$ cat config.mk
export PLATFORM = ihp-sg13g2
export DESIGN_NAME = uart_rx_fifo
export DESIGN_NICKNAME = d
export VERILOG_FILES = /design/src/rtl/uart_rx_fifo.sv
export SDC_FILE = /design/constraint.sdc
export NUM_CORES = 1
export LEC_CHECK = 0
export ABC_AREA = 1
export BUFFER_PORTS_ARGS = -buffer_cell sg13g2_buf_2
export CELL_PAD_IN_SITES_DETAIL_PLACEMENT = 0
export CELL_PAD_IN_SITES_GLOBAL_PLACEMENT = 2
export CORE_MARGIN = 25
export CORE_UTILIZATION = 37
export DETAILED_ROUTE_END_ITERATION = 8
export PLACE_DENSITY_LB_ADDON = 0.1
export SYNTH_ARGS = -nofsm -noshare
export SYNTH_HDL_FRONTEND = slang
export SYNTH_SLANG_ARGS = --single-unit
$ cat constraint.sdc
create_clock -name clk -period 2.3 [get_ports clk]
set_input_delay 0.575 -clock clk [delete_from_list [all_inputs] [get_ports clk]]
set_output_delay 0.575 -clock clk [all_outputs]
set_load 0.01 [all_outputs]
$ cat src/rtl/uart_rx_fifo.sv
// Oversampling UART receiver with majority vote, break detection and
// a first-word fall-through receive FIFO with RTS flow control.
module uart_rx_fifo #(
    parameter int OVERSAMPLE = 16,
    parameter int FIFO_DEPTH = 16,
    parameter int RTS_THRESH = FIFO_DEPTH - 2,
    parameter int DIV_W      = 16
) (
    input  logic                          clk,
    input  logic                          reset_n,
    input  logic [DIV_W-1:0]              divisor,
    input  logic                          rx_en,
    input  logic [1:0]                    data_bit_num,
    input  logic                          stop_bit_num,
    input  logic                          parity_en,
    input  logic                          parity_type,
    input  logic                          rx,
    input  logic                          rx_ready,
    input  logic                          overrun_clr,
    output logic [7:0]                    rx_data,
    output logic                          rx_valid,
    output logic                          parity_error,
    output logic                          frame_error,
    output logic                          break_det,
    output logic                          overrun,
    output logic [$clog2(FIFO_DEPTH):0]   fifo_level,
    output logic                          rts_n
);
    localparam int AW = $clog2(FIFO_DEPTH);
    localparam int SW = $clog2(OVERSAMPLE);
    localparam logic [SW-1:0] S_LO  = SW'(OVERSAMPLE / 2 - 1);
    localparam logic [SW-1:0] S_MID = SW'(OVERSAMPLE / 2);
    localparam logic [SW-1:0] S_HI  = SW'(OVERSAMPLE / 2 + 1);
    localparam logic [SW-1:0] S_END = SW'(OVERSAMPLE - 1);

    typedef enum logic [2:0] {
        S_IDLE, S_START, S_DATA, S_PARITY, S_STOP, S_BRK_WAIT
    } state_t;

    logic [DIV_W-1:0] r_div_cnt;
    logic             w_tick;
    logic             r_sync1, r_sync2;

    assign w_tick = (r_div_cnt == '0);

    always_ff @(posedge clk or negedge reset_n) begin
        if (!reset_n) begin
            r_div_cnt <= '0;
            r_sync1   <= 1'b1;
            r_sync2   <= 1'b1;
        end else begin
            r_sync1 <= rx;
            r_sync2 <= r_sync1;
            if (w_tick)
                r_div_cnt <= (divisor > DIV_W'(1)) ? divisor - 1'b1 : '0;
            else
                r_div_cnt <= r_div_cnt - 1'b1;
        end
    end

    state_t      r_state;
    logic [SW-1:0] r_samp;
    logic        r_v0, r_v1;
    logic [2:0]  r_bit_idx;
    logic [7:0]  r_data;
    logic [1:0]  r_dbn;
    logic        r_sbn, r_pen, r_ptype;
    logic        r_pbit, r_ferr, r_stop_idx;
    logic        r_push;
    logic [10:0] r_push_word;
    logic        w_maj, w_vote, w_bit_end, w_last_data, w_perr, w_brk;

    assign w_maj       = (r_v0 & r_v1) | (r_v0 & r_sync2) | (r_v1 & r_sync2);
    assign w_vote      = w_tick && (r_samp == S_HI);
    assign w_bit_end   = w_tick && (r_samp == S_END);
    assign w_last_data = (r_bit_idx == {1'b1, r_dbn});
    assign w_perr      = r_pen & ((^r_data) ^ r_pbit ^ r_ptype);
    assign w_brk       = (r_data == 8'd0) && !(r_pen && r_pbit) && !w_maj;

    always_ff @(posedge clk or negedge reset_n) begin
        if (!reset_n) begin
            r_state     <= S_IDLE;
            r_samp      <= '0;
            r_v0        <= 1'b0;
            r_v1        <= 1'b0;
            r_bit_idx   <= '0;
            r_data      <= '0;
            r_dbn       <= '0;
            r_sbn       <= 1'b0;
            r_pen       <= 1'b0;
            r_ptype     <= 1'b0;
            r_pbit      <= 1'b0;
            r_ferr      <= 1'b0;
            r_stop_idx  <= 1'b0;
            r_push      <= 1'b0;
            r_push_word <= '0;
        end else begin
            r_push <= 1'b0;
            if (w_tick) begin
                r_samp <= w_bit_end ? '0 : r_samp + 1'b1;
                if (r_samp == S_LO)  r_v0 <= r_sync2;
                if (r_samp == S_MID) r_v1 <= r_sync2;
            end
            if (!rx_en) begin
                r_state <= S_IDLE;
            end else begin
                unique case (r_state)
                    S_IDLE: if (!r_sync2) begin
                        r_state    <= S_START;
                        r_samp     <= '0;
                        r_dbn      <= data_bit_num;
                        r_sbn      <= stop_bit_num;
                        r_pen      <= parity_en;
                        r_ptype    <= parity_type;
                        r_data     <= '0;
                        r_pbit     <= 1'b0;
                        r_ferr     <= 1'b0;
                        r_bit_idx  <= '0;
                        r_stop_idx <= 1'b0;
                    end
                    S_START: begin
                        if (w_vote && w_maj)
                            r_state <= S_IDLE;
                        else if (w_bit_end)
                            r_state <= S_DATA;
                    end
                    S_DATA: begin
                        if (w_vote)
                            r_data[r_bit_idx] <= w_maj;
                        if (w_bit_end) begin
                            if (w_last_data)
                                r_state <= r_pen ? S_PARITY : S_STOP;
                            else
                                r_bit_idx <= r_bit_idx + 1'b1;
                        end
                    end
                    S_PARITY: begin
                        if (w_vote)
                            r_pbit <= w_maj;
                        if (w_bit_end)
                            r_state <= S_STOP;
                    end
                    S_STOP: begin
                        // Frames end at the mid-bit vote so a back-to-back start edge is not missed
                        if (w_vote) begin
                            if (!r_stop_idx && w_brk) begin
                                r_push      <= 1'b1;
                                r_push_word <= {1'b1, 1'b1, w_perr, r_data};
                                r_state     <= S_BRK_WAIT;
                            end else if (r_stop_idx == r_sbn) begin
                                r_push      <= 1'b1;
                                r_push_word <= {1'b0, r_ferr | !w_maj, w_perr, r_data};
                                r_state     <= S_IDLE;
                            end else begin
                                r_ferr <= r_ferr | !w_maj;
                            end
                        end else if (w_bit_end) begin
                            r_stop_idx <= 1'b1;
                        end
                    end
                    S_BRK_WAIT: if (r_sync2) r_state <= S_IDLE;
                    default: r_state <= S_IDLE;
                endcase
            end
        end
    end

    logic [10:0]   r_mem [FIFO_DEPTH];
    logic [AW-1:0] r_wptr, r_rptr;
    logic [AW:0]   r_level;
    logic          r_overrun, r_rts_n;
    logic          w_valid, w_full, w_pop, w_wr, w_ovf;
    logic [10:0]   w_head;

    assign w_valid = (r_level != '0);
    assign w_full  = (r_level == (AW + 1)'(FIFO_DEPTH));
    assign w_pop   = w_valid & rx_ready;
    assign w_wr    = r_push & (!w_full | w_pop);
    assign w_ovf   = r_push & w_full & !w_pop;
    assign w_head  = r_mem[r_rptr];

    always_ff @(posedge clk) begin
        if (w_wr)
            r_mem[r_wptr] <= r_push_word;
    end

    always_ff @(posedge clk or negedge reset_n) begin
        if (!reset_n) begin
            r_wptr    <= '0;
            r_rptr    <= '0;
            r_level   <= '0;
            r_overrun <= 1'b0;
            r_rts_n   <= 1'b1;
        end else begin
            if (w_wr)
                r_wptr <= r_wptr + 1'b1;
            if (w_pop)
                r_rptr <= r_rptr + 1'b1;
            r_level <= r_level + {{AW{1'b0}}, w_wr} - {{AW{1'b0}}, w_pop};
            if (w_ovf)
                r_overrun <= 1'b1;
            else if (overrun_clr)
                r_overrun <= 1'b0;
            r_rts_n <= (r_level >= (AW + 1)'(RTS_THRESH));
        end
    end

    assign rx_valid     = w_valid;
    assign rx_data      = w_valid ? w_head[7:0] : 8'd0;
    assign parity_error = w_valid & w_head[8];
    assign frame_error  = w_valid & w_head[9];
    assign break_det    = w_valid & w_head[10];
    assign overrun      = r_overrun;
    assign fifo_level   = r_level;
    assign rts_n        = r_rts_n;
endmodule

Word level (Yosys, flattened, before mapping):

Memories as Yosys holds them, arrays and structs flattened.
Cells that the tools add are included.

* register bits after elaboration: 73
* RAM bits: 176
* input bits: 27
* output and inout port bits: 19
* logic and storage cells: 169
* memories: 1

* $add $sub $neg: 8
* $lt $le $gt $ge: 4
* eq/ne operators: 30
* multiplexer cells: 52
* bitwise gates (word level): 18
* reductions and logical operators: 33

Memory list
* r_mem: depth 16, bits a word 11, read ports 1, clocked after memory_dff 0, wr ports 1, RTL line 168 `logic [10:0] r_mem [FIFO_DEPTH];`

Operator list (count)
* $mux 3: 15
* $mux 16: 2
* $sub 16x1->16 const B: 2
* $mux 8: 3
* $mux 11: 2
* $mux 4: 5
* $ne 2x2->1 const B: 10
* $ne 3x3->1 const B: 6
* $pmux 3 s6: 1
* $mux 1: 17
* $gt 16x1->1 const B: 1
* $logic_not 16->1: 1
* $pmux 8 s2: 1
* $add 4x1->4 const B: 3
* $eq 4x4->1 const B: 3
* $reduce_and 4->1: 3
* $and 1x1->1: 11
* $reduce_and 5->1: 2
* $reduce_bool 2->1: 5
* $bwmux 8: 1
* $logic_and 1x1->1: 8
* $logic_not 8->1: 1
* $ne 4x4->1 const B: 2
* $reduce_and 8->1: 1
* other kinds (26): 39

Logic depth before layout (Yosys ltp):

Gate-level depths: netlist (run 1).

* word-level depth: 10
* mapped depth: 18
* depth with buffers taken out: 18

Worst setup path after synthesis (run 1):

Ideal clock, no wire load.

* path kind: input -> register
* start: input divisor[0]
* end: register r_div_cnt[14]
* setup time: 0.124 ns
* data arrival time: 2.081 ns
* setup slack: 0.095 ns
* cell stages on the path: 17
* buffers on the path: 0
* cells stage by stage: nor2_1 nand2_1 nor2_1 inv_1 nor3_1 nand2_1 nor2_1 inv_1 nor2_1 inv_1 nor2_1 inv_1 nor3_1 inv_1 nor3_1 xnor2_1 o21ai_1

* longest elaborated chain between the ends: 3

RTL lines
* start, declared: RTL line 11 `input logic [DIV_W-1:0] divisor,`
* $sub 16x1->16 / $gt 16x1->1 (equally long branches): RTL line 55 `r_div_cnt <= (divisor > DIV_W'(1)) ? divisor - 1'b1 : '0;`
* $mux 16 *: RTL line 55
* $mux 16 *: RTL line 54 `if (w_tick)`
* end signal, assigned: RTL line 55
* end signal, assigned: RTL line 57 `r_div_cnt <= r_div_cnt - 1'b1;`
* end, declared: RTL line 40 `logic [DIV_W-1:0] r_div_cnt;`

Every way passes the cells marked *; elsewhere a longest branch is shown, timed or not.
A chain may end at the register's enable or synchronous reset.

Final worst setup path (run 1):

* start: register r_div_cnt[1]
* end: register r_push_word[7]

* longest elaborated chain between the ends: 3

RTL lines
* $logic_not 16->1: RTL line 44 `assign w_tick = (r_div_cnt == '0);`
* $logic_and 1x1->1: RTL line 74 `assign w_vote = w_tick && (r_samp == S_HI);`
* $reduce_and 4->1 (no line)
* end signal, assigned: RTL line 148 `r_push_word <= {1'b1, 1'b1, w_perr, r_data};`
* end signal, assigned: RTL line 152 `r_push_word <= {1'b0, r_ferr | !w_maj, w_perr, r_data};`
* end, declared: RTL line 70 `logic [10:0] r_push_word;`

Every way passes these cells.

==> flow_summary_export.csv, run 1 <==
group,metric,value,unit
cells_and_area,nets,1752,
place,place.port_buffers,45,
synth,synth_area_leaders,"dfrbpq_1 (56%), o21ai_1 (10%), nand2_1 (8.5%), nand3_1 (4.8%), nand2b_1 (3.6%)",
synth,ys_ff_latch,249,
power_and_ir_drop,vdd_drop_max,10.63,mV
floorplan,die_w,293.1,um
grt,antenna_found_initial,0,
synth,yosysMostFrequentCell,"nand2_1",
timing,maxSlewHeadroom,0.8589,
cells_and_area,fin_util,0.4540,
cells_and_area,multiInputGateArea,8506,um2
synth,synth_cell_types,30,
timing,finalCritPeriodShare,0.9474,
floorplan,dieArea,85880,um2
synth,yosys.area.top_type,"dfrbpq_1",
drt,ant_nets,0,
timing,drv_slew,0,
grt,grt_usage,0.06847,
cells_and_area,fin_area,26210,um2
grt,grt_pass1_wl,68520,um
drt,vias_per_cell,5.678,
timing,hold_viol,0,
setup_path,crit_type,"register to register",
place,place.gp.congestion,0.4959,
setup_path,worstPathArrival,2350,ps
floorplan,n_tap_cell,0,
setup_path,cp-start-kind,"register",
timing,rsz0062_at_grt,"true",
cts,cts-root-buf,"buf_8",
cts,clkTransAtPathRegs,30,ps
synth,synth_top_area_frac,0.5581,
drt,metal4_length,798,um
timing,clock-skew-final,10.28,ps
drt,metal3_length,20220,um
cells_and_area,areaGrowthSynthToFinish,19.89,%
drt,route.detailed.drc,0,
drt,routed_wl,44940,um
grt,grt_max_degree,9,
synth,avgSynthCellArea,16.00,um2
floorplan,die_y,293.1,um
cells_and_area,final_cells,1725,
synth,ys_warn_count,1,
drt,drtIter0Drc,379,
cts,cts_buffer_depth,3,
timing,final.setup.tns,0,ps
power_and_ir_drop,power,12.32,mW
place,dp.cells,1659,
grt,grt_pass1_vias,10100,
drt,dr_total_vias,9795,
timing,fanout_violations,0,
timing,setup_ws,121.0,ps
run_status,status,"finished clean",
synth,ys.flop_type,"dfrbpq_1",
cts,clock_latency,300,ps
power_and_ir_drop,p_leak,2090,nW
cts,cts.sinks,249,
cells_and_area,diodes,0,
power_and_ir_drop,cellPowerDensity,470.3,nW/um2
cts,cts_buffers,41,
timing,worst_pin_slew,353.9,ps
timing,clock.fmax,0.4589,GHz
cts,hold_buffers,0,
timing,finalSetupViolations,0,
setup_path,cp-end-kind,"register",
synth,seq_area_frac_synth,0.5581,
drt,drt-pass1-iter-count,4,
hold_path,worstHoldPathType,"register to register",
synth,ys_top_cells_by_count,"nand2_1 (256), dfrbpq_1 (249), o21ai_1 (243)",
floorplan,rows,63,
cells_and_area,layout-drive-gt1-share,0.09507,
synth,synth.cell_area,21860,um2
floorplan,ios,46,
cells_and_area,nFillCells,3514,
place,dp_hpwl,33750,um
timing,finalCriticalPeriod,2179,ps
timing,holdWs,199.4,ps
setup_path,worst-path-max-fanout,8,
job,cap_violations,0,
cells_and_area,seq_area,12200,um2
cts,h-tree-depth,3,
grt,globalRouteOverflowTotal,0,
synth,synthCells,1366,
drt,drt-wirelength-per-cell,26.05,um
drt,metal2Wirelength,23900,um
cts,cts_tree,"done",
floorplan,core_area,57730,um2
place,placed_cell_area,24140,um2
floorplan,initial_core_util,0.3787,
place,dp_slack,37.71,ps
setup_path,cp.required,2470,ps
==> worst max-delay path, stage by stage, from the launching register on <==
cell and delay (ps):
dfrbpq_2 180, nor2_2 80, nand4_1 170, nor3_2 140, nand3_1 170, nor3_2 160, nand3_1 170, nor3_2 150
nand3_1 140, inv_2 60, nand2_2 90, a21oi_2 110, nand2_2 150, buf_8 130, buf_8 80, a21oi_2 60
==> cell type report <==
cell class / instances / share of cell area
clock buffers: 42 / 0.06522
clock inverters: 1 / 0.0002077
inverters: 86 / 0.01821
multi-input cells: 939 / 0.3246
flip-flops and latches: 249 / 0.4657
tie cells: 176 / 0.04874
repair buffers: 232 / 0.07734
==> layout by cell type (no fill, tap or decap), types with 27 or more instances in the layout <==
cell type and n:
nand2b_1 86, buf_1 144, dfrbpq_1 246, nand2_1 255, buf_16 33, a21oi_1 29, nand3_1 115, buf_2 66
o21ai_1 243, xnor2_1 27, tiehi 176, a22oi_1 36, nor2_1 43, inv_1 82
==> power breakdown <==
part,internal [mW],total (mW),switching (mW)
logic,0.925,2.47,1.54
registers,6.07,6.19,0.125
clock network,2.37,3.67,1.29
==> state kept, by name (all words and copies together) (netlist names), 2 cells and up <==
register	flops
r_samp	4
r_bit_idx	3
r_mem	176
r_dbn	2
r_data	8
r_state	3
r_div_cnt	16
r_rptr	4
r_push_word	11
r_wptr	4
fifo_level	5
==> path summary, 6_finish.rpt <==
check	start	endpoint	slack (ps)	cells after the start
worst max-delay path	r_div_cnt[1]	r_push_word[7]	120	15
worst min-delay path	r_sync1	r_sync2	200	0
worst max register to register	r_div_cnt[1]	r_push_word[7]	120	15
worst min register to register	r_sync1	r_sync2	200	0
max in group asynchronous	reset_n	r_wptr[2]	1290	3
min in group asynchronous	reset_n	r_push_word[0]	520	1
==> metal layers <==
layer	share of wire	vias up	GRT usage
Metal1	-	5318	-
Metal2	0.53	4391	0.1644
Metal3	0.45	84	0.1143
Metal4	0.018	2	0
Metal5	0.00036	-	0
==> what timing repair did <==
action,CTS,global route
setup buffers,0,23
endpoints found under the hold margin,0,0
pin swaps,1,23
setup endpoints to repair,3,53
resized for setup,5,42
==> kinds of logic (layout without fill, tap and decap cells) <==
group	Yosys count	in the layout	synth area share
AO/OA/AOI/OAI	328	328	0.1420
XOR/XNOR	36	36	0.02391
multiplexers	7	7	0.005811
flip-flops	249	249	0.5581
other	1	176	0.0003321
buffers and inverters	177	361	0.05562
AND/OR/NAND/NOR	568	568	0.2143
Note: power is estimated with default switching activity, not from simulation.
==> inputs of run 2 (changes only) <==
==> constraint.sdc (replaced) <==
create_clock -name clk -period 2.3 [get_ports clk]
set_input_delay 0.575 -clock clk [delete_from_list [all_inputs] [get_ports clk]]
set_output_delay 0.575 -clock clk [all_outputs]
set_load 0.005 [all_outputs]
==> run 2 against run 1 <==
- first-iteration DRC count grew 1.3%
- critical path depth shrank 2
- via count shrank 0.56%
- flip-flop and latch count is the same
- highest routed layer is now Metal4
- power shrank 0.44%
- worst setup slack gained 4.7 ps
- sequential share of layout area shrank 0.14 points
- non-clock buffer count is the same
- global-route usage grew 0.058 points
- clock skew shrank 4.0 ps
- hold slack lost 7.0 ps
- clock power is essentially flat
==> flow_summary_export.csv, run 2 (synthesis gave the netlist of run 1 again) <==
group,metric,value,unit
cells_and_area,largest_reg_flops,176,
drt,drt-wirelength-per-cell,26.27,um
setup_path,cp-start-kind,"register",
grt,grt_pass1_wl,69140,um
drt,metal3_length,20670,um
drt,metal4_length,588,um
drt,ant_nets,0,
setup_path,slowest_stage,"nor4_2",
cts,h-tree-depth,3,
job,cap_violations,0,
floorplan,dieArea,85880,um2
cells_and_area,final_common_cell,"nand2_1",
power_and_ir_drop,p_leak,2080,nW
power_and_ir_drop,netSwitchingFraction,0.2376,
hold_path,worstHoldPathType,"register to register",
floorplan,core_area,57730,um2
drt,drt-pass1-iter-count,4,
drt,metal2Wirelength,24050,um
setup_path,worstPathArrival,2340,ps
power_and_ir_drop,vdd_drop_max,6.619,mV
floorplan,rows,63,
grt,antenna_found_initial,0,
place,place.port_buffers,45,
drt,vias_per_cell,5.646,
setup_path,cp.required,2460,ps
drt,routed_wl,45310,um
cells_and_area,fin_util,0.4553,
timing,hold_viol,0,
timing,maxSlewHeadroom,0.8548,
setup_path,cp-end-kind,"register",
timing,clock-skew-final,6.285,ps
cts,cts_buffer_depth,3,
power_and_ir_drop,power_frac_seq,0.505,
timing,final.setup.tns,0,ps
timing,clock.fmax,0.4599,GHz
cells_and_area,diodes,0,
cells_and_area,areaGrowthSynthToFinish,20.24,%
timing,holdWs,192.4,ps
drt,drtIter0Drc,384,
run_status,status,"finished clean",
cts,clock_latency,290,ps
timing,finalSetupViolations,0,
timing,drv_slew,0,
setup_path,critical_path.top_delay_family,"simple AND/OR/NAND/NOR gates",
floorplan,initial_core_util,0.3787,
cells_and_area,final_cells,1725,
power_and_ir_drop,power.switching,2.915,mW
floorplan,n_tap_cell,0,
cts,cts.sinks,249,
cells_and_area,layout-drive-gt1-share,0.1055,
cells_and_area,fin_area,26280,um2
setup_path,worst-path-max-fanout,6,
timing,worst_pin_slew,364.1,ps
cells_and_area,top_register,"r_mem",
grt,grt_usage,0.06905,
cts,cts-root-buf,"buf_8",
cells_and_area,reg_top3,"r_mem: 176 flops, r_div_cnt: 16 flops, r_push_word: 11 flops",
floorplan,die_w,293.1,um
place,dp.cells,1656,
place,place.gp.congestion,0.4954,
grt,grt_max_degree,9,
power_and_ir_drop,combPwrFrac,0.196,
cts,cts_tree,"done",
setup_path,crit_buf_inv,1,
floorplan,die_y,293.1,um
drt,dr_total_vias,9740,
cells_and_area,nFillCells,3536,
grt,globalRouteOverflowTotal,0,
cts,cts_buffers,41,
timing,rsz0062_at_grt,"true",
timing,finalCritPeriodShare,0.9454,
drt,route.detailed.drc,0,
cts,clkTransAtPathRegs,30,ps
cts,hold_buffers,0,
timing,fanout_violations,0,
cells_and_area,nets,1752,
setup_path,crit_type,"register to register",
cells_and_area,final_cell_mix,"nand2_1 (252), dfrbpq_1 (246), o21ai_1 (243)",
setup_path,slowest_delay,190,ps
place,placed_cell_area,24100,um2
floorplan,ios,46,
place,dp_hpwl,34160,um
grt,grt_pass1_vias,10140,
power_and_ir_drop,cellPowerDensity,466.8,nW/um2
setup_path,worstPathCellList,"nor2_2 > nand4_1 > nor3_2 > nand3_1 > nor3_2 > nand3_1 > nor3_2 > nand3_1 > buf_2 > nor4_2 > a21oi_1 > nand2b_2 > o21ai_1",
timing,finalCriticalPeriod,2174,ps
power_and_ir_drop,p_int,9.352,mW
power_and_ir_drop,clock_power_share,0.299,
==> run 2: final timing paths <==
check / start / endpoint / slack, ps / cells after the start
setup reg to reg: r_div_cnt[1] / r_bit_idx[2] / 130 / 13
hold reg to reg: r_sync1 / r_sync2 / 190 / 0
hold / removal: r_sync1 / r_sync2 / 190 / 0
min in group asynchronous: reset_n / r_bit_idx[1] / 500 / 1
setup / recovery: r_div_cnt[1] / r_bit_idx[2] / 130 / 13
max in group asynchronous: reset_n / r_wptr[1] / 1300 / 3
==> run 2: final cells by class <==
class	instances	area [um2]	area share
inverters	86	486.3	0.01850
flip-flops and latches	249	12200	0.4643
tie cells	176	1277	0.04860
clock inverters	1	5.443	0.0002071
clock buffers	42	1709	0.06503
repair buffers	232	2056	0.07822
multi-input cells	939	8544	0.3251
==> run 2: repair_timing <==
action | in CTS | in global routing
pin swaps | 1 | 19
resized for setup | 3 | 58
setup endpoints to repair | 11 | 56
setup buffers | 2 | 26
hold endpoints to repair | 0 | 0
==> run 2: per-layer routing <==
metal	global-route usage	vias up	part of all wire
Metal1	-	5310	-
Metal2	0.1638	4365	0.53
Metal5	0	-	0
Metal4	0.0001506	0	0.013
Metal3	0.1167	65	0.46
==> run 2: power by group through the flow <==
stage / Combinational (mW) / Clock [mW] / Sequential, mW
after floorplan: 1.47 / 0 / 6.17
after CTS: 2.40 / 3.74 / 6.19
after global placement: 2.36 / 0 / 6.24
after detailed placement: 2.36 / 0 / 6.24
final: 2.40 / 3.67 / 6.20
after global routing: 2.75 / 3.90 / 6.22
==> run 2: stage by stage <==
stage | setup slack (ps) | total power [mW]
6_report | 125.6 | 12.27
5_1_grt | -128.8 | 12.87
4_1_cts | 5.637 | 12.32
3_5_place_dp | 44.58 | 8.596
3_3_place_gp | 64.31 | 8.593
2_1_floorplan | 95.27 | 7.639
